Note: the PDK is modified. The flow below ran on IHP SG13G2 with a modified .lib file, in which the cells' delays, pin capacitances and power were randomly rescaled. The results are therefore not those of the original IHP SG13G2. The other PDK files (.lef, .gds, wire RC) are unchanged.

`src/rtl/if_fetch_stage_pkg.sv`:
```
// Shared fetch-stage types: PC select encodings, NOP encoding and the
// packed records carried by the fetch FIFO and the in-flight tag queue.
package if_fetch_stage_pkg;

  typedef enum logic [1:0] {
    PC_SEL_SEQ    = 2'b00,
    PC_SEL_BRANCH = 2'b01,
    PC_SEL_JUMP   = 2'b10,
    PC_SEL_TRAP   = 2'b11
  } pc_sel_e;

  // addi x0, x0, 0
  localparam logic [31:0] NOP_INSTR = 32'h0000_0013;

  // Buffered fetch result waiting for the IF/ID register.
  typedef struct packed {
    logic [31:0] pc;
    logic [31:0] instr;
  } fetch_entry_t;

  // Bookkeeping for one issued request until its response returns.
  typedef struct packed {
    logic        epoch;
    logic [31:0] pc;
  } fetch_tag_t;

endpackage

```
`src/rtl/if_fetch_stage_if.sv`:
```
// Instruction-memory request/response bus. The fetch stage is the master.
interface if_fetch_stage_if;
  logic        req;
  logic [31:0] addr;
  logic        gnt;
  logic        rvalid;
  logic [31:0] rdata;

  modport master (output req, output addr, input gnt, input rvalid, input rdata);
  modport slave  (input req, input addr, output gnt, output rvalid, output rdata);
endinterface

```
`src/rtl/if_fetch_stage_fifo.sv`:
```
// Small synchronous FIFO with occupancy count. Clear wins over push/pop;
// a push while full is accepted when a pop happens in the same cycle.
module if_fetch_stage_fifo #(
  parameter int WIDTH = 64,
  parameter int DEPTH = 2,
  localparam int AW = (DEPTH > 1) ? $clog2(DEPTH) : 1,
  localparam int CW = AW + 1
) (
  input  logic             clk,
  input  logic             rst_n,
  input  logic             push_i,
  input  logic             pop_i,
  input  logic             clear_i,
  input  logic [WIDTH-1:0] wdata_i,
  output logic [WIDTH-1:0] rdata_o,
  output logic [CW-1:0]    count_o
);

  localparam logic [CW-1:0] FULL_CNT = CW'(DEPTH);

  logic [WIDTH-1:0] mem_q [DEPTH];
  logic [AW-1:0]    wptr_q, rptr_q;
  logic [CW-1:0]    cnt_q;
  logic             do_push, do_pop;

  assign do_pop  = pop_i && (cnt_q != '0);
  assign do_push = push_i && ((cnt_q != FULL_CNT) || do_pop);

  assign rdata_o = mem_q[rptr_q];
  assign count_o = cnt_q;

  // Storage array: written on accepted push, never reset.
  always_ff @(posedge clk) begin
    if (do_push && !clear_i) begin
      mem_q[wptr_q] <= wdata_i;
    end
  end

  // Pointers and occupancy; DEPTH is a power of two so pointers wrap naturally.
  always_ff @(posedge clk or negedge rst_n) begin
    if (!rst_n) begin
      wptr_q <= '0;
      rptr_q <= '0;
      cnt_q  <= '0;
    end else if (clear_i) begin
      wptr_q <= '0;
      rptr_q <= '0;
      cnt_q  <= '0;
    end else begin
      if (do_push) wptr_q <= wptr_q + AW'(1);
      if (do_pop)  rptr_q <= rptr_q + AW'(1);
      cnt_q <= cnt_q + CW'(do_push) - CW'(do_pop);
    end
  end

endmodule

```
`src/rtl/if_fetch_stage.sv`:
```
// RV32 instruction-fetch stage: PC register, credit-limited in-order imem
// requests, epoch-tagged response buffering and the IF/ID register.
module if_fetch_stage
  import if_fetch_stage_pkg::*;
#(
  parameter logic [31:0] RESET_PC   = 32'h0000_0000,
  parameter logic [31:0] TRAP_VEC   = 32'h0000_0100,
  parameter int          FIFO_DEPTH = 2
) (
  input  logic                    clk,
  input  logic                    rst_n,
  input  logic                    pc_stall_i,
  input  logic                    if_id_stall_i,
  input  logic                    if_id_flush_i,
  input  logic [1:0]              pc_sel_i,
  input  logic [31:0]             branch_target_i,
  input  logic [31:0]             jump_target_i,
  if_fetch_stage_if.master        imem,
  output logic                    if_id_valid_o,
  output logic [31:0]             if_id_pc_o,
  output logic [31:0]             if_id_pc4_o,
  output logic [31:0]             if_id_instr_o
);

  localparam int CW = $clog2(FIFO_DEPTH) + 1;
  localparam int UW = CW + 1;
  localparam logic [UW-1:0] CREDIT_MAX = UW'(FIFO_DEPTH);

  logic [31:0]  pc_q, pc_d;
  logic         epoch_q, epoch_d;
  logic [CW-1:0] inflight, fifo_cnt;
  logic [UW-1:0] credit_used;
  fetch_tag_t   tag_wdata, tag_head;
  fetch_entry_t fifo_wdata, fifo_head;
  logic         req, fire, rsp, rsp_keep, fifo_pop;

  logic         if_id_valid_q;
  logic [31:0]  if_id_pc_q, if_id_pc4_q, if_id_instr_q;

  // Old-epoch fetches still hold credit until their responses drain.
  assign credit_used = UW'(inflight) + UW'(fifo_cnt);
  assign req         = rst_n && !pc_stall_i && !if_id_flush_i && (credit_used < CREDIT_MAX);
  assign fire        = req && imem.gnt;
  // A response with nothing outstanding is stray and ignored.
  assign rsp         = imem.rvalid && (inflight != '0);
  assign rsp_keep    = rsp && (tag_head.epoch == epoch_q) && !if_id_flush_i;
  assign fifo_pop    = !if_id_flush_i && !if_id_stall_i && (fifo_cnt != '0);

  assign tag_wdata   = '{epoch: epoch_q, pc: pc_q};
  assign fifo_wdata  = '{pc: tag_head.pc, instr: imem.rdata};

  assign imem.req    = req;
  assign imem.addr   = pc_q;

  // Tag queue: one entry per accepted request, occupancy is the in-flight count.
  if_fetch_stage_fifo #(.WIDTH($bits(fetch_tag_t)), .DEPTH(FIFO_DEPTH)) u_tag_q (
    .clk     (clk),
    .rst_n   (rst_n),
    .push_i  (fire),
    .pop_i   (rsp),
    .clear_i (1'b0),
    .wdata_i (tag_wdata),
    .rdata_o (tag_head),
    .count_o (inflight)
  );

  // Fetch FIFO: current-epoch responses waiting for IF/ID; redirect clears it.
  if_fetch_stage_fifo #(.WIDTH($bits(fetch_entry_t)), .DEPTH(FIFO_DEPTH)) u_fetch_q (
    .clk     (clk),
    .rst_n   (rst_n),
    .push_i  (rsp_keep),
    .pop_i   (fifo_pop),
    .clear_i (if_id_flush_i),
    .wdata_i (fifo_wdata),
    .rdata_o (fifo_head),
    .count_o (fifo_cnt)
  );

  // Next PC/epoch: redirect beats sequential advance; PC moves only on accepted requests.
  always_comb begin
    pc_d    = pc_q;
    epoch_d = epoch_q;
    if (if_id_flush_i) begin
      epoch_d = ~epoch_q;
      unique case (pc_sel_e'(pc_sel_i))
        PC_SEL_SEQ:    pc_d = pc_q;
        PC_SEL_BRANCH: pc_d = branch_target_i;
        PC_SEL_JUMP:   pc_d = jump_target_i;
        PC_SEL_TRAP:   pc_d = TRAP_VEC;
      endcase
    end else if (fire) begin
      pc_d = pc_q + 32'd4;
    end
  end

  // PC and epoch registers.
  always_ff @(posedge clk or negedge rst_n) begin
    if (!rst_n) begin
      pc_q    <= RESET_PC;
      epoch_q <= 1'b0;
    end else begin
      pc_q    <= pc_d;
      epoch_q <= epoch_d;
    end
  end

  // IF/ID register: flush beats stall beats load from the fetch FIFO.
  always_ff @(posedge clk or negedge rst_n) begin
    if (!rst_n) begin
      if_id_valid_q <= 1'b0;
      if_id_pc_q    <= 32'h0;
      if_id_pc4_q   <= 32'h0;
      if_id_instr_q <= NOP_INSTR;
    end else if (if_id_flush_i) begin
      if_id_valid_q <= 1'b0;
      if_id_instr_q <= NOP_INSTR;
    end else if (!if_id_stall_i) begin
      if (fifo_cnt != '0) begin
        if_id_valid_q <= 1'b1;
        if_id_pc_q    <= fifo_head.pc;
        if_id_pc4_q   <= fifo_head.pc + 32'd4;
        if_id_instr_q <= fifo_head.instr;
      end else begin
        if_id_valid_q <= 1'b0;
        if_id_instr_q <= NOP_INSTR;
      end
    end
  end

  assign if_id_valid_o = if_id_valid_q;
  assign if_id_pc_o    = if_id_pc_q;
  assign if_id_pc4_o   = if_id_pc4_q;
  assign if_id_instr_o = if_id_instr_q;

endmodule

```
`src/flat_wrapper.sv`:
```
// flat-port wrapper written by rule: the top's interface ports become plain ports
module if_fetch_stage_flat import if_fetch_stage_pkg::*;
#(
  parameter logic [31:0] RESET_PC   = 32'h0000_0000,
  parameter logic [31:0] TRAP_VEC   = 32'h0000_0100,
  parameter int          FIFO_DEPTH = 2
)
  (clk, rst_n, pc_stall_i, if_id_stall_i, if_id_flush_i, pc_sel_i, branch_target_i, jump_target_i, if_id_valid_o, if_id_pc_o, if_id_pc4_o, if_id_instr_o, imem_req, imem_addr, imem_gnt, imem_rvalid, imem_rdata);
  if_fetch_stage_if imem_i ();
  input  logic clk;
  input  logic rst_n;
  input  logic pc_stall_i;
  input  logic if_id_stall_i;
  input  logic if_id_flush_i;
  input  logic [1:0] pc_sel_i;
  input  logic [31:0] branch_target_i;
  input  logic [31:0] jump_target_i;
  output logic if_id_valid_o;
  output logic [31:0] if_id_pc_o;
  output logic [31:0] if_id_pc4_o;
  output logic [31:0] if_id_instr_o;
  output wire logic [$bits(imem_i.req)-1:0] imem_req;
  output wire logic [$bits(imem_i.addr)-1:0] imem_addr;
  input wire logic [$bits(imem_i.gnt)-1:0] imem_gnt;
  input wire logic [$bits(imem_i.rvalid)-1:0] imem_rvalid;
  input wire logic [$bits(imem_i.rdata)-1:0] imem_rdata;
  assign imem_req = imem_i.req;
  assign imem_addr = imem_i.addr;
  assign imem_i.gnt = imem_gnt;
  assign imem_i.rvalid = imem_rvalid;
  assign imem_i.rdata = imem_rdata;
  if_fetch_stage #(.RESET_PC(RESET_PC), .TRAP_VEC(TRAP_VEC), .FIFO_DEPTH(FIFO_DEPTH)) u_core (.clk(clk), .rst_n(rst_n), .pc_stall_i(pc_stall_i), .if_id_stall_i(if_id_stall_i), .if_id_flush_i(if_id_flush_i), .pc_sel_i(pc_sel_i), .branch_target_i(branch_target_i), .jump_target_i(jump_target_i), .imem(imem_i), .if_id_valid_o(if_id_valid_o), .if_id_pc_o(if_id_pc_o), .if_id_pc4_o(if_id_pc4_o), .if_id_instr_o(if_id_instr_o));
endmodule
```
`config.mk`:
```
export PLATFORM = ihp-sg13g2
export DESIGN_NAME = if_fetch_stage_flat
export DESIGN_NICKNAME = d
export VERILOG_FILES = /design/src/rtl/if_fetch_stage_pkg.sv /design/src/rtl/if_fetch_stage_if.sv /design/src/rtl/if_fetch_stage_fifo.sv /design/src/rtl/if_fetch_stage.sv /design/src/flat_wrapper.sv
export SDC_FILE = /design/constraint.sdc
export NUM_CORES = 1
export LEC_CHECK = 0
export BUFFER_PORTS_ARGS = -buffer_cell sg13g2_buf_4
export CORE_MARGIN = 20
export CORE_UTILIZATION = 44
export DETAILED_ROUTE_END_ITERATION = 8
export HOLD_SLACK_MARGIN = 0.05
export LIB_FILES = /design/modified/sg13g2_stdcell_typ_1p20V_25C.lib
export PLACE_DENSITY = 0.77
export SLEW_MARGIN = 25
export SYNTH_ARGS = -nofsm -noshare
export SYNTH_HDL_FRONTEND = slang
export SYNTH_SLANG_ARGS = --single-unit
```
`constraint.sdc`:
```
create_clock -name clk -period 1.5 [get_ports clk]
set_clock_uncertainty 0.15 [all_clocks]
set_input_delay 0.075 -clock clk [delete_from_list [all_inputs] [get_ports clk]]
set_output_delay 0.075 -clock clk [all_outputs]
set_load 0.05 [all_outputs]
```
`ihp-sg13g2_excerpts/config.mk`:
```
# From ihp-sg13g2/config.mk (excerpt)
# A value set with ?= is a default, which the design's own settings replace.
export DONT_USE_CELLS += \
sg13g2_lgcp_1 \
sg13g2_sighold \
sg13g2_slgcp_1 \
sg13g2_dfrbp_2
export MIN_ROUTING_LAYER    ?= Metal2
export MAX_ROUTING_LAYER    ?= Metal5
```
`ihp-sg13g2_excerpts/tech.lef`:
```
# From ihp-sg13g2/lef/sg13g2_tech.lef (excerpt)
LAYER Metal2
  TYPE ROUTING ;
  DIRECTION VERTICAL ;
  PITCH 0.48 ;
  WIDTH 0.20 ;
END Metal2
LAYER Metal3
  TYPE ROUTING ;
  DIRECTION HORIZONTAL ;
  PITCH 0.42 ;
  WIDTH 0.20 ;
END Metal3
LAYER Metal4
  TYPE ROUTING ;
  DIRECTION VERTICAL ;
  PITCH 0.48 ;
  WIDTH 0.20 ;
END Metal4
LAYER Metal5
  TYPE ROUTING ;
  DIRECTION HORIZONTAL ;
  PITCH 0.42 ;
  WIDTH 0.20 ;
END Metal5
# From ihp-sg13g2/lef/sg13g2_stdcell.lef (excerpt)
SITE CoreSite
  CLASS CORE ;
  SIZE 0.48 BY 3.78 ;
END CoreSite
```
`ihp-sg13g2_excerpts/setRC.tcl`:
```
# From ihp-sg13g2/setRC.tcl (excerpt)
# Resistance in kohm and capacitance in pF, per um of wire. Final timing uses extracted values instead.
set_layer_rc -layer Metal2 -resistance 2.53519E-03 -capacitance 1.69121E-04
set_layer_rc -layer Metal3 -resistance 1.54329E-03 -capacitance 1.82832E-04
set_layer_rc -layer Metal4 -resistance 6.31424E-04 -capacitance 1.66454E-04
set_layer_rc -layer Metal5 -resistance 6.84051E-04 -capacitance 8.57431E-05
set_wire_rc -signal -resistance 2.07259E-03 -capacitance 1.73072E-04
set_wire_rc -clock -resistance 2.48603E-03 -capacitance 1.44812E-04
```
`ihp-sg13g2_excerpts/modified/cells.lib`:
```
/* modified .lib (not the original values) */
/* An excerpt, not the whole library; the values are the modified ones that the flow read. Cells:
   for some kinds of gate, the type with the most instances after synthesis of run 1. It also covers
   part of the worst setup path after layout of run 1. Some of that path's arcs have their delay
   table, with only the index points near the path's slews and loads. Of an arc's conditions, only
   those that set its delay on the path are kept. Further tables are examples, with their first few
   index points only. Other cells, attributes and tables are omitted. */
/* /design/modified/sg13g2_stdcell_typ_1p20V_25C.lib (modified) */
library (sg13g2_stdcell_typ_1p20V_25C) {
  delay_model : table_lookup;
  capacitive_load_unit (1,pf);
  leakage_power_unit : "1pW";
  time_unit : "1ns";
  voltage_unit : "1V";
  nom_voltage : 1.2;
  power_lut_template (POWER_7x7ds1) {
    variable_1 : input_transition_time;
    variable_2 : total_output_net_capacitance;
  }
  lu_table_template (TIMING_DELAY_7x7ds1) {
    variable_1 : input_net_transition;
    variable_2 : total_output_net_capacitance;
  }
  power_lut_template (passive_POWER_7x1ds1) {
    variable_1 : input_transition_time;
  }
  cell (sg13g2_a22oi_1) {
    area : 10.8486;
    cell_leakage_power : 104.149;
    pin (Y) {
      direction : "output";
      function : "!((A1*A2)+(B1*B2))";
      max_capacitance : 0.3;
      timing () {
        related_pin : "A1";
        timing_sense : negative_unate;
        timing_type : combinational;
        cell_rise (TIMING_DELAY_7x7ds1) {
          index_1 ("0.0186, 0.0966");
          index_2 ("0.001, 0.0234");
          values ( \
            "0.0659719, 0.226371", \
            "0.100074, 0.267004" \
          );
        }
      }
    }
    pin (A1) {
      direction : "input";
      capacitance : 0.0044692;
    }
    pin (A2) {
      direction : "input";
      capacitance : 0.00445779;
    }
    pin (B1) {
      direction : "input";
      capacitance : 0.00437453;
    }
    pin (B2) {
      direction : "input";
      capacitance : 0.00434216;
    }
  }
  cell (sg13g2_and2_1) {
    area : 9.072;
    cell_leakage_power : 66.0528;
    pin (X) {
      direction : "output";
      function : "(A*B)";
      max_capacitance : 0.3;
      timing () {
        related_pin : "A";
        timing_sense : positive_unate;
        timing_type : combinational;
        cell_rise (TIMING_DELAY_7x7ds1) {
          index_1 ("0.0186, 0.0966");
          index_2 ("0.001, 0.0234");
          values ( \
            "0.0444193, 0.0905049", \
            "0.0659864, 0.112724" \
          );
        }
      }
    }
    pin (A) {
      direction : "input";
      capacitance : 0.00282224;
    }
    pin (B) {
      direction : "input";
      capacitance : 0.00281509;
    }
  }
  cell (sg13g2_buf_1) {
    area : 7.2576;
    cell_leakage_power : 60.6744;
    pin (X) {
      direction : "output";
      function : "A";
      max_capacitance : 0.3;
    }
    pin (A) {
      direction : "input";
      capacitance : 0.0024671;
    }
  }
  cell (sg13g2_buf_16) {
    area : 45.36;
    pin (X) {
      direction : "output";
      function : "A";
      max_capacitance : 4.8;
      timing () {
        related_pin : "A";
        timing_sense : positive_unate;
        timing_type : combinational;
        cell_rise (TIMING_DELAY_7x7ds1) {
          index_1 ("0.0186, 0.0966");
          index_2 ("0.001, 0.3744, 0.624");
          values ( \
            "0.0374996, 0.0870611, 0.116582", \
            "0.0627187, 0.11308, 0.142538" \
          );
        }
      }
    }
    pin (A) {
      direction : "input";
      capacitance : 0.0185844;
    }
  }
  cell (sg13g2_dfrbpq_1) {
    area : 48.9888;
    cell_leakage_power : 285.889;
    pin (Q) {
      direction : "output";
      function : "IQ";
      max_capacitance : 0.3;
    }
    pin (CLK) {
      direction : "input";
      capacitance : 0.00396064;
      internal_power () {
        rise_power (passive_POWER_7x1ds1) {
          index_1 ("0.0186, 0.0966, 0.174");
          values ( \
            "0.0133666, 0.0128992, 0.0129311" \
          );
        }
      }
    }
    pin (D) {
      direction : "input";
      capacitance : 0.00203006;
    }
    pin (RESET_B) {
      direction : "input";
      capacitance : 0.00727392;
    }
    ff (IQ,IQN) {
      clear : "RESET_B'";
      clocked_on : "CLK";
      next_state : "D";
    }
  }
  cell (sg13g2_dfrbpq_2) {
    area : 50.8032;
    pin (Q) {
      direction : "output";
      function : "IQ";
      max_capacitance : 0.6;
      timing () {
        related_pin : "CLK";
        timing_sense : non_unate;
        timing_type : rising_edge;
        cell_rise (TIMING_DELAY_7x7ds1) {
          index_1 ("0.0186, 0.0966");
          index_2 ("0.001, 0.0468, 0.078");
          values ( \
            "0.212698, 0.303841, 0.359161", \
            "0.260386, 0.351517, 0.406795" \
          );
        }
      }
    }
    pin (CLK) {
      direction : "input";
      capacitance : 0.00397406;
    }
    pin (D) {
      direction : "input";
      capacitance : 0.00203529;
    }
    pin (RESET_B) {
      direction : "input";
      capacitance : 0.00733693;
    }
    ff (IQ,IQN) {
      clear : "RESET_B'";
      clocked_on : "CLK";
      next_state : "D";
    }
  }
  cell (sg13g2_inv_1) {
    area : 5.4432;
    cell_leakage_power : 28.9815;
    pin (Y) {
      direction : "output";
      function : "!(A)";
      max_capacitance : 0.3;
      timing () {
        related_pin : "A";
        timing_sense : negative_unate;
        timing_type : combinational;
        cell_rise (TIMING_DELAY_7x7ds1) {
          index_1 ("0.0186, 0.0966, 0.174");
          index_2 ("0.001, 0.0234");
          values ( \
            "0.0201534, 0.083199", \
            "0.0390367, 0.124831", \
            "0.0484701, 0.157809" \
          );
        }
      }
    }
    pin (A) {
      direction : "input";
      capacitance : 0.00401443;
    }
  }
  cell (sg13g2_mux2_1) {
    area : 18.144;
    cell_leakage_power : 150.267;
    pin (X) {
      direction : "output";
      function : "(!S*A0)+(S*A1)";
      max_capacitance : 0.3;
      timing () {
        related_pin : "A0";
        timing_sense : positive_unate;
        timing_type : combinational;
        cell_rise (TIMING_DELAY_7x7ds1) {
          index_1 ("0.0186, 0.0966, 0.174");
          index_2 ("0.001, 0.0234");
          values ( \
            "0.0723191, 0.136964", \
            "0.104828, 0.169777", \
            "0.12695, 0.192716" \
          );
        }
      }
      internal_power () {
        related_pin : "S";
        rise_power (POWER_7x7ds1) {
          index_1 ("0.0186, 0.0966");
          index_2 ("0.001, 0.0234");
          values ( \
            "0.00807833, 0.00841706", \
            "0.00799703, 0.00831859" \
          );
        }
      }
    }
    pin (A0) {
      direction : "input";
      capacitance : 0.00383716;
    }
    pin (A1) {
      direction : "input";
      capacitance : 0.00398076;
    }
    pin (S) {
      direction : "input";
      capacitance : 0.00696943;
    }
  }
  cell (sg13g2_nand2_1) {
    area : 7.2576;
    cell_leakage_power : 57.6844;
    pin (Y) {
      direction : "output";
      function : "!(A*B)";
      max_capacitance : 0.3;
    }
    pin (A) {
      direction : "input";
      capacitance : 0.00279935;
    }
    pin (B) {
      direction : "input";
      capacitance : 0.00288878;
    }
  }
  cell (sg13g2_nand4_1) {
    area : 10.8864;
    pin (Y) {
      direction : "output";
      function : "!(A*B*C*D)";
      max_capacitance : 0.3;
      timing () {
        related_pin : "A";
        timing_sense : negative_unate;
        timing_type : combinational;
        cell_fall (TIMING_DELAY_7x7ds1) {
          index_1 ("0.0186, 0.0966");
          index_2 ("0.001, 0.0234");
          values ( \
            "0.0668564, 0.276366", \
            "0.097442, 0.315316" \
          );
        }
      }
    }
    pin (A) {
      direction : "input";
      capacitance : 0.0027849;
    }
    pin (B) {
      direction : "input";
      capacitance : 0.00292003;
    }
    pin (C) {
      direction : "input";
      capacitance : 0.0029382;
    }
    pin (D) {
      direction : "input";
      capacitance : 0.00290936;
    }
  }
  cell (sg13g2_nor2_1) {
    area : 7.2576;
    cell_leakage_power : 39.8033;
    pin (Y) {
      direction : "output";
      function : "!(A+B)";
      max_capacitance : 0.3;
    }
    pin (A) {
      direction : "input";
      capacitance : 0.00297987;
    }
    pin (B) {
      direction : "input";
      capacitance : 0.00286068;
    }
  }
  cell (sg13g2_nor4_2) {
    area : 21.7728;
    pin (Y) {
      direction : "output";
      function : "!(A+B+C+D)";
      max_capacitance : 0.6;
      timing () {
        related_pin : "D";
        timing_sense : negative_unate;
        timing_type : combinational;
        cell_rise (TIMING_DELAY_7x7ds1) {
          index_1 ("0.0186, 0.0966");
          index_2 ("0.001, 0.0468");
          values ( \
            "0.0678698, 0.370506", \
            "0.0943255, 0.398429" \
          );
        }
      }
    }
    pin (A) {
      direction : "input";
      capacitance : 0.0056437;
    }
    pin (B) {
      direction : "input";
      capacitance : 0.00560282;
    }
    pin (C) {
      direction : "input";
      capacitance : 0.00555862;
    }
    pin (D) {
      direction : "input";
      capacitance : 0.00542329;
    }
  }
  cell (sg13g2_o21ai_1) {
    area : 9.072;
    cell_leakage_power : 62.0536;
    pin (Y) {
      direction : "output";
      function : "!((A1+A2)*B1)";
      max_capacitance : 0.3;
      timing () {
        related_pin : "A2";
        timing_sense : negative_unate;
        timing_type : combinational;
        cell_fall (TIMING_DELAY_7x7ds1) {
          index_1 ("0.0186, 0.0966");
          index_2 ("0.001, 0.0234, 0.039");
          values ( \
            "0.0365698, 0.124316, 0.18401", \
            "0.058186, 0.156929, 0.217394" \
          );
        }
      }
      internal_power () {
        related_pin : "B1";
        rise_power (POWER_7x7ds1) {
          index_1 ("0.0186, 0.0966");
          index_2 ("0.001, 0.0234");
          values ( \
            "0.00131187, 0.00170969", \
            "0.00119306, 0.00152686" \
          );
        }
      }
    }
    pin (A1) {
      direction : "input";
      capacitance : 0.00441673;
    }
    pin (A2) {
      direction : "input";
      capacitance : 0.00437619;
    }
    pin (B1) {
      direction : "input";
      capacitance : 0.00420462;
    }
  }
  cell (sg13g2_or3_1) {
    area : 12.7008;
    cell_leakage_power : 54.8653;
    pin (X) {
      direction : "output";
      function : "(A+B+C)";
      max_capacitance : 0.3;
      timing () {
        related_pin : "A";
        timing_sense : positive_unate;
        timing_type : combinational;
        cell_rise (TIMING_DELAY_7x7ds1) {
          index_1 ("0.0186, 0.0966, 0.174");
          index_2 ("0.001, 0.0234");
          values ( \
            "0.0490629, 0.10047", \
            "0.0801359, 0.131843", \
            "0.101262, 0.153798" \
          );
        }
      }
    }
    pin (A) {
      direction : "input";
      capacitance : 0.00334656;
    }
    pin (B) {
      direction : "input";
      capacitance : 0.00326064;
    }
    pin (C) {
      direction : "input";
      capacitance : 0.00309997;
    }
  }
  cell (sg13g2_tiehi) {
    area : 7.2576;
    cell_leakage_power : 24.9684;
    pin (L_HI) {
      direction : "output";
      function : "1";
    }
  }
  cell (sg13g2_xnor2_1) {
    area : 14.5152;
    cell_leakage_power : 89.5928;
    pin (Y) {
      direction : "output";
      function : "!(A^B)";
      max_capacitance : 0.3;
    }
    pin (A) {
      direction : "input";
      capacitance : 0.00685858;
    }
    pin (B) {
      direction : "input";
      capacitance : 0.00620774;
    }
  }
  cell (sg13g2_xor2_1) {
    area : 14.5152;
    pin (X) {
      direction : "output";
      function : "(A^B)";
      max_capacitance : 0.3;
      timing () {
        related_pin : "B";
        timing_sense : positive_unate;
        timing_type : combinational;
        when : "!A";
        cell_rise (TIMING_DELAY_7x7ds1) {
          index_1 ("0.174, 0.3294");
          index_2 ("0.001, 0.0234, 0.039");
          values ( \
            "0.110897, 0.224637, 0.3026", \
            "0.138246, 0.252266, 0.330415" \
          );
        }
      }
    }
    pin (A) {
      direction : "input";
      capacitance : 0.00700923;
    }
    pin (B) {
      direction : "input";
      capacitance : 0.00626544;
    }
  }
}
```
Results with the modified .lib:
# After elaboration in Yosys (flattened, before gate mapping)
# Memories as Yosys holds them, arrays and structs flattened.
# Cells that the tools add are included.
# word_totals
reg_bits	138
ram_bits	194
output_inout_bits	130
wordCells	82
memories	2
# mem_list
name	depth	word_bits	rd	rd_clocked_by_memory_dff	wr	line	source
u_core.u_fetch_q.mem_q	2	64	1	0	1	if_fetch_stage_fifo.sv:21	logic [WIDTH-1:0] mem_q [DEPTH];
u_core.u_tag_q.mem_q	2	33	1	0	1	if_fetch_stage_fifo.sv:21	
# op_classes
addsub	11
n_lt_le_gt_ge	1
eq_ne	8
muxes	18
bitwise	3
n_reduce_logical	27
# ops
op	count
$mux 32	5
$pmux 32 s3	1
$add 32x3->32 const B	2
$logic_and 1x1->1	14
$mux 1	11
$reduce_bool 2->1	5
$ne 2x2->1 const B	3
$add 1x1->1 const B	4
$add 2x1->2	2
$eq 2x2->1 const B	2
$sub 2x1->2	2
$add 2x2->3	1
$logic_not 1->1	3
$lt 3x2->1 const B	1
$not 1->1	3
$reduce_and 3->1	1
$eq 2x1->1 const B	1
$logic_not 2->1	1
$logic_or 1x1->1	2
$mux 2	1
$ne 2x1->1 const B	1
$reduce_and 2->1	1
$eq 1x1->1	1

# Logic depth before layout (Yosys ltp)
# Gate-level depths: netlist of run 1.
# depth
depth_word	9
mapped_depth	11
depth_no_buf	6

# Cells and area by module
# Synthesis of run 1 repeated with hierarchy kept, for this count alone.
# hier_totals
cells_unflattened	1262
hier_area_um2	28086.2
# modules_own_cells
module	n_inst	cells_each	area_per_inst_um2	seq_area_each_um2
if_fetch_stage	1	688	11872.7	6270.6
if_fetch_stage_fifo at u_core.u_fetch_q	1	370	10541.7	6466.5
if_fetch_stage_fifo at u_core.u_tag_q	1	204	5671.8	3429.2

# Least setup slack after synthesis of run 1
# No wires, ideal clock.
# synth_timing
path_kind	register -> register
startpoint	reg u_core.pc_q[4] (netlist: u_core.imem.addr[4])
endpoint	reg u_core.pc_q[29] (netlist: u_core.imem.addr[29])
setup_ns	0.156
t_arrival_ns	1.464
required_time_ns	1.194
setup_slack_ns	-0.270
path_stages_with_launch	10
n_path_buf	3
period_less_slack_ns	1.770
path_cell_list	dfrbpq_1 > buf_2 > and4_1 > buf_1 > nand4_1 > buf_2 > nor3_2 > nand4_1 > o21ai_1 > a21o_1
# synth_via
elab_chain_len	3
# synth_rtl
item	line	source
start: declaration	if_fetch_stage.sv:29	logic [31:0] pc_q, pc_d;
start signal: assignment	if_fetch_stage.sv:102	pc_q <= pc_d;
$add 32x3->32	if_fetch_stage.sv:92	pc_d = pc_q + 32'd4;
$mux 32	if_fetch_stage.sv:91	end else if (fire) begin
$mux 32	if_fetch_stage.sv:83	if (if_id_flush_i) begin
# Every way passes these cells. The select of a mux whose other input is x is not followed.
# A chain may end at the register's enable or synchronous reset.

# Worst setup path in the final report of run 1
# layout_timing
startpoint	reg u_core.u_fetch_q.rptr_q
endpoint	reg u_core.if_id_pc4_q[26] (netlist: u_core.if_id_pc4_o[26])
# layout_via
elab_chain_len	2
# layout_rtl
item	line	source
start: declaration	if_fetch_stage_fifo.sv:22	logic [AW-1:0] wptr_q, rptr_q;
start signal: assignment	if_fetch_stage_fifo.sv:51	if (do_pop) rptr_q <= rptr_q + AW'(1);
$mem_v2 2x64	n/a	
$add 32x3->32	if_fetch_stage.sv:121	if_id_pc4_q <= fifo_head.pc + 32'd4;
end signal: assignment	if_fetch_stage.sv:121	
end: declaration	if_fetch_stage.sv:38	logic [31:0] if_id_pc_q, if_id_pc4_q, if_id_instr_q;
# Every way passes these cells.

# Cells and area after synthesis of run 1, for the excerpt's cell types
# synth_cells_by_type
cell	count	total_area_um2
dfrbpq_1	330	16166.3
mux2_1	286	5189.2
o21ai_1	104	943.5
buf_1	91	660.4
nand2_1	82	595.1
a22oi_1	69	748.6
inv_1	69	375.6
nor2_1	33	239.5
xnor2_1	24	348.4
nand4_1	23	250.4
xor2_1	16	232.2
and2_1	14	127.0
nor4_2	6	130.6
or3_1	4	50.8
buf_16	2	90.7
tiehi	1	7.3
types not in the excerpt (18)	208	2146.4
total	1362	28302.0

# Slew, load and delay along the final worst setup path of run 1
# Loads are pin plus wire capacitance. Wire resistance can move a delay away from a plain table lookup.
# layout_path_start
path_kind	register -> register
launch_clk_at_ns	0.2003
# layout_path_arcs
cell	arc	edge_in_out	wire_delay_in_ns	input_slew_ns	output_load_pF	arc_delay_ns
dfrbpq_2	CLK -> Q	rise -> rise	0.0000	0.0177	0.0224	0.2546
buf_8	A -> X	rise -> rise	0.0001	0.0727	0.0502	0.0674
buf_16	A -> X	rise -> rise	0.0018	0.0262	0.0336	0.0442
nand4_1	A -> Y	rise -> fall	0.0004	0.0150	0.0136	0.1830
o21ai_1	B1 -> Y	fall -> rise	0.0003	0.2137	0.0138	0.1319
buf_1	A -> X	rise -> rise	0.0002	0.1599	0.0104	0.0856
nand4_1	A -> Y	rise -> fall	0.0002	0.0362	0.0077	0.1368
buf_2	A -> X	fall -> fall	0.0001	0.1432	0.0240	0.0962
nor4_2	D -> Y	fall -> rise	0.0003	0.0345	0.0131	0.1531
xor2_1	B -> X	rise -> rise	0.0002	0.1821	0.0052	0.1337
o21ai_1	A2 -> Y	rise -> fall	0.0000	0.0655	0.0025	0.0559
# layout_path_end
t_arrival_ns	1.5464
required_time_ns	1.4041
setup_slack_ns	-0.1423

Results with the modified .lib:
==> flow_summary.json, run 1 <==
{
  "syn_inst": 1362,
  "leakage_nw": 879.5,
  "n_fill_cell": 2909,
  "clockPowerShare": 0.204,
  "vias": 12040,
  "maxCapViolCount": 0,
  "syn_to_final_growth_pct": 37.96,
  "drive_above_1_share": 0.2153,
  "p_sw_mw": 8.588,
  "fmax_mhz": 608.9,
  "slew_viol_final": 0,
  "hold_class": "in2reg",
  "synth-seq-cells": 330,
  "outcome": "finished with violations",
  "internal_power_mw": 27.13,
  "taps": 0,
  "slew_headroom": 0.9063,
  "cts_buffers": 51,
  "cp.required_ns": 1.40,
  "gp_congestion": 0.6007,
  "routed_wl_um": 60230,
  "nets": 2213,
  "place_ws_ns": -0.04085,
  "portBuffers": 234,
  "first_iter_violations": 608,
  "layout_commonest_cell": "dfrbpq_1",
  "fin_ws_ns": -0.1423,
  "ios": 235,
  "power_frac_seq": 0.576,
  "routedWlPerCell_um": 28.50,
  "design_area_um2": 39050,
  "grt_max_degree": 9,
  "drt_pass1_iterations": 5,
  "cts_tree": "built",
  "final_cell_mix": "309 x dfrbpq_1, 286 x mux2_1, 252 x buf_4",
  "critical_path.max_fanout": 6,
  "hold_viol": 0,
  "criticalPathCategory": "reg2reg",
  "rsz0062_at_grt": "true",
  "grt_overflow": 0,
  "dieArea_um2": 86220,
  "cts_buffer_depth": 3,
  "yosysSeqAreaShare": 0.5712,
  "hold_depth": 4,
  "vias_per_cell": 5.700,
  "max_slew.worst_pin.slew_ns": 0.2349,
  "clk_pin_slew_ns": 0.02,
  "grt_pass1_wl_um": 88950,
  "rows": 66,
  "finalSetupViolCount": 21,
  "syn_area_per_cell_um2": 20.78,
  "die_x_um": 293.6,
  "fin_crit_sh": 1.095,
  "synthDistinctLibCells": 34,
  "setup.worst_path.end_class": "flip-flop",
  "grt_usage": 0.08759,
  "fin_crit_ns": 1.642,
  "clk_latency_ns": 0.21,
  "hpwl_um": 46160,
  "ant_nets": 0,
  "synth_warnings": 1,
  "final.setup.tns_ns": -1.445,
  "vdd_drop_max_v": 0.01567,
  "root_buffer": "buf_8",
  "insertedDiodeCount": 0,
  "drc": 0,
  "start_kind": "flip-flop",
  "first_global_vias": 12650,
  "syn-cell-area_um2": 28300,
  "post_dp_cell_area_um2": 34590,
  "power.density_nw_per_um2": 914.6,
  "violations": "setup timing",
  "power_frac_comb": 0.220,
  "coreArea_um2": 63230,
  "arrival_ns": 1.55,
  "cts_sinks": 330,
  "sw_frac_of_total": 0.2404,
  "die_h_um": 293.6,
  "r2r_cells": 10,
  "cts_max_level": 3,
  "antenna_found_initial": 0,
  "start_util": 0.4477,
  "drv_fanout": 0
}
## cell usage after synthesis
master / n / share of area
buf_16: 2 / 0.0032
tiehi: 1 / 0.00026
nor4_2: 6 / 0.0046
nand2b_1: 19 / 0.0061
xor2_1: 16 / 0.0082
nand2_1: 82 / 0.021
or4_1: 1 / 0.00051
nor4_1: 4 / 0.0015
buf_2: 20 / 0.0064
or3_1: 4 / 0.0018
a22oi_1: 69 / 0.026
and2_1: 14 / 0.0045
buf_4: 8 / 0.0041
and3_1: 6 / 0.0027
nand3_1: 34 / 0.011
nor2_1: 33 / 0.0085
dfrbpq_1: 330 / 0.57
or2_1: 2 / 0.00064
nand4_1: 23 / 0.0088
mux2_1: 286 / 0.18
nand2b_2: 1 / 0.00051
a221oi_1: 7 / 0.0036
buf_8: 1 / 0.00083
nor3_2: 3 / 0.0017
inv_1: 69 / 0.013
nor3_1: 7 / 0.0022
nand3b_1: 3 / 0.0013
o21ai_1: 104 / 0.033
and4_1: 8 / 0.0041
nor2b_1: 19 / 0.0061
buf_1: 91 / 0.023
xnor2_1: 24 / 0.012
a21oi_1: 52 / 0.017
a21o_1: 13 / 0.0058
## state kept, by name, indices dropped and copies added, names as in the netlist
name / flops
u_core.u_fetch_q.rptr_q: 1
u_core.u_fetch_q.mem_q: 128
u_core.u_fetch_q.count_o: 2
u_core.u_fetch_q.wptr_q: 1
u_core.if_id_pc_o: 30
u_core.if_id_pc4_o: 32
u_core.epoch_q: 1
u_core.if_id_instr_o: 32
u_core.u_tag_q.rptr_q: 1
u_core.u_tag_q.wptr_q: 1
u_core.u_tag_q.count_o: 2
u_core.if_id_valid_o: 1
u_core.u_tag_q.mem_q: 66
u_core.imem.addr: 32
## power by group through the flow
stage          sequential (mW)  combinational [mW]  clock (mW)
2_1_floorplan             21.5                4.04           0
3_3_place_gp              20.6                7.26           0
3_5_place_dp              20.6                7.41           0
4_1_cts                   20.6                7.55        7.35
5_1_grt                   20.8                8.46        7.65
6_report                  20.6                7.86        7.30
## cell families after synthesis
| group | after synthesis | synth area share |
|---|---|---|
| other cells | 1 | 0.0002564 |
| mux | 286 | 0.1834 |
| compound gates | 245 | 0.08588 |
| buf+inv | 191 | 0.05116 |
| simple gates | 269 | 0.08764 |
| flops | 330 | 0.5712 |
| xor+xnor | 40 | 0.02051 |
## metal layers
metal / vias to the layer above / wire, µm / GRT usage / part of all wire
Metal2: 5468 / 31160 / 0.2066 / 0.52
Metal5: - / 0 / 0 / 0
Metal1: 6355 / - / - / -
Metal4: 0 / 1375 / 0.0001499 / 0.023
Metal3: 221 / 27690 / 0.1490 / 0.46
## timing repair
| item | CTS | global route |
|---|---|---|
| hold endpoints to repair | 83 | 0 |
| setup endpoints to repair | 63 | 179 |
| hold buffers | 51 | 0 |
| pin swaps | 14 | 40 |
| setup buffers | 13 | 44 |
| gates resized for setup | 12 | 95 |
## critical path: stages, from the launching register on
cell      delay, ns
dfrbpq_2       0.25
buf_8          0.07
buf_16         0.04
nand4_1        0.18
o21ai_1        0.13
buf_1          0.09
nand4_1        0.14
buf_2          0.10
nor4_2         0.15
xor2_1         0.13
o21ai_1        0.06
## cell type report
cell class	instances	area, µm²	share of cell area
flip-flops and latches	330	16200	0.4150
multi-input cells	840	10840	0.2776
repair buffers	622	7815	0.2001
clock buffers	57	2390	0.06119
tie cells	194	1408	0.03606
inverters	69	375.6	0.009618
clock inverters	1	18.14	0.0004646
## worst paths after layout
| check | startpoint | end | slack (ns) |
|---|---|---|---|
| min in group asynchronous | rst_n | u_core.if_id_pc4_o[28] | 0.28 |
| max reg2reg | u_core.u_fetch_q.rptr_q | u_core.if_id_pc4_o[26] | -0.14 |
| min | branch_target_i[23] | u_core.imem.addr[23] | 0.09 |
| max | u_core.u_fetch_q.rptr_q | u_core.if_id_pc4_o[26] | -0.14 |
| min reg2reg | u_core.u_tag_q.wptr_q | u_core.u_tag_q.wptr_q | 0.20 |
| max in group asynchronous | rst_n | u_core.imem.addr[29] | 0.21 |
## per-stage QoR
stage / hold slack (ns) / total power, mW / instances / utilization
final: 0.08760 / 35.72 / 2113 / 0.6176
after global routing: 0.08176 / 36.90 / 2113 / 0.6176
after CTS: 0.05433 / 35.47 / 2078 / 0.6010
after detailed placement: 0.07824 / 28.05 / 1956 / 0.5471
after global placement: 0.07553 / 27.83 / 1956 / 0.5471
after floorplan: 0.009751 / 25.52 / 1555 / -
(Power assumes the default switching activity.)
==> inputs of run 2 (changes only) <==
PLACE_DENSITY = 0.68   (was 0.77)
Results with the modified .lib:
==> run 2 against run 1 <==
Compared with the run above: the flow still finishes with violations (setup timing); worst hold slack worse by 0.013 ns; clock power about the same; critical path depth up 1; first-iteration DRC count down 28%; flip-flop and latch count unchanged; worst setup slack better by 0.050 ns; wire length down 4.6%; final cell count down 0.85%; critical path type unchanged; largest power group unchanged.
==> flow_summary.json, run 2 (synthesized netlist as in run 1, its figures left out) <==
{
  "critical_path.max_fanout": 8,
  "grt_max_degree": 9,
  "setup.worst_path.end_class": "flip-flop",
  "metal4_length_um": 746,
  "grt_pass1_wl_um": 87720,
  "fin_ws_ns": -0.09214,
  "rsz0062_at_grt": "true",
  "insertedDiodeCount": 0,
  "cp.required_ns": 1.39,
  "grt_usage": 0.08550,
  "whs_endpoint": "u_core.imem.addr[27]",
  "violations": "setup timing",
  "syn_to_final_growth_pct": 35.91,
  "wl_metal2_um": 28420,
  "fin_crit_ns": 1.592,
  "internal_power_mw": 26.89,
  "power_frac_comb": 0.212,
  "slew_headroom": 0.8937,
  "start_util": 0.4477,
  "gp_congestion": 0.5937,
  "grt_overflow": 0,
  "power_frac_seq": 0.581,
  "drt_pass1_iterations": 5,
  "r2r-start": "u_core.u_fetch_q.rptr_q",
  "worstSetupStartpoint": "u_core.u_fetch_q.rptr_q",
  "layout_commonest_cell": "dfrbpq_1",
  "cts_max_level": 3,
  "cts_tree": "built",
  "criticalPathCategory": "reg2reg",
  "r2r_end": "u_core.if_id_pc4_o[31]",
  "routedWlPerCell_um": 27.42,
  "dieArea_um2": 86220,
  "top_layer": "Metal5",
  "top_regs": "u_core.u_fetch_q.mem_q x128, u_core.u_tag_q.mem_q x66",
  "path_cells": "buf_2, buf_8, buf_16, nor2b_2, a21o_1, nand4_1, buf_2, buf_8, nor4_2, xnor2_1, o21ai_1",
  "taps": 0,
  "place_ws_ns": -0.06736,
  "vias": 11690,
  "r2r_cells": 11,
  "clockPowerShare": 0.207,
  "clk_pin_slew_ns": 0.02,
  "max_slew.worst_pin.slew_ns": 0.2664,
  "fin_crit_sh": 1.061,
  "final_cell_mix": "309 x dfrbpq_1, 286 x mux2_1, 266 x buf_4",
  "ff2ff_setup_slack_ns": -0.09,
  "hold_class": "in2reg",
  "antenna_found_initial": 0,
  "root_buffer": "buf_8",
  "wl_metal3_um": 28270,
  "arrival_ns": 1.48,
  "start_kind": "flip-flop",
  "leakage_nw": 872.9,
  "rows": 66,
  "drive_above_1_share": 0.2153,
  "clk_latency_ns": 0.20,
  "die_x_um": 293.6,
  "cts_buffer_depth": 3,
  "drv_fanout": 0,
  "fmax_mhz": 628.1,
  "finalSetupViolCount": 18,
  "worstPathBufferInverterCount": 5,
  "portBuffers": 234,
  "critPathMaxStageDelay_ns": 0.23,
  "largest-register": "u_core.u_fetch_q.mem_q",
  "largest_reg_flops": 128,
  "vdd_drop_max_v": 0.01191,
  "sw_frac_of_total": 0.2374,
  "power.density_nw_per_um2": 916.5,
  "n_fill_cell": 3121,
  "cts_sinks": 330,
  "outcome": "finished with violations",
  "routed_wl_um": 57440,
  "first_iter_violations": 436,
  "die_h_um": 293.6,
  "drc": 0,
  "slowest_stage": "dfrbpq_2",
  "hpwl_um": 45210,
  "slew_viol_final": 0,
  "ios": 235,
  "cts_buffers": 51,
  "hold_viol": 0,
  "critPathTopFamily": "simple AND/OR/NAND/NOR gates",
  "coreArea_um2": 63230,
  "nets": 2195,
  "p_sw_mw": 8.369,
  "hold_depth": 4,
  "holdWs_ns": 0.07475,
  "power_mw": 35.26,
  "first_global_vias": 12650,
  "maxCapViolCount": 0,
  "holdCritStartpoint": "branch_target_i[27]",
  "vias_per_cell": 5.581,
  "ant_nets": 0
}
## run 2: changes by cell type in the layout (fill, tap and decap cells not counted), sizes merged
cell and delta:
buf -15, dlygate4sd3 -3
## run 2: cell type report
class,count,area [µm²],share of cell area
clock buffer,57,2390,0.06212
inverter,69,375.6,0.009763
timing repair buffer,604,7230,0.1880
clock inverter,1,18.14,0.0004717
tie,194,1408,0.03660
multi-input combinational,840,10840,0.2819
sequential,330,16200,0.4212
## run 2: layer usage
layer | vias to the layer above | global-route usage
Metal1 | 6318 | -
Metal2 | 5229 | 0.1919
Metal3 | 143 | 0.1533
Metal4 | 3 | 0
Metal5 | - | 0
## run 2: power by group through the flow
stage                     clock [mW]  sequential (mW)  combinational (mW)
after floorplan                    0             21.5                4.04
after global placement             0             20.6                7.23
after detailed placement           0             20.6                7.35
after CTS                       7.40             20.5                7.49
after global routing            7.71             20.8                8.06
final                           7.30             20.5                7.46
## run 2: how the worst max path moves through the flow
stage,endpoint,cells past startpoint
after global routing,u_core.if_id_pc4_o[25],13
after detailed placement,u_core.if_id_pc4_o[31],10
after floorplan,u_core.imem.addr[29],9
after CTS,u_core.if_id_pc4_o[31],10
final,u_core.if_id_pc4_o[31],11
after global placement,u_core.u_fetch_q.mem_q[1][29],7
## run 2: through the flow
| step | instances | TNS (ns) | area, µm² | util |
|---|---|---|---|---|
| after detailed placement | 1940 | -0.5264 | 34540 | 0.5463 |
| after floorplan | 1555 | -3.940 | 30070 | - |
| final | 2095 | -0.9162 | 38470 | 0.6084 |
| after CTS | 2057 | -0.3160 | 37860 | 0.5989 |
| after global placement | 1940 | -0.004751 | 34540 | 0.5463 |
| after global routing | 2095 | -2.895 | 38470 | 0.6084 |
## run 2: worst register-to-register path, delay by kind of cell, from the launching register on
| family | cells | stage delay [ns] |
|---|---|---|
| AOI/OAI and AO/OA | 2 | 0.24 |
| xor gates and xnor gates | 1 | 0.10 |
| buffers and inverters | 5 | 0.31 |
| DFF | 1 | 0.23 |
| and+or+nand+nor | 3 | 0.40 |
## run 2: repair_timing
action,4_1_cts,5_1_grt
hold buffers,48,0
gates resized for setup,10,56
endpoints found under the hold margin,81,0
setup buffers,11,41
setup endpoints to repair,59,219
pin swaps,21,47
cloned,0,0
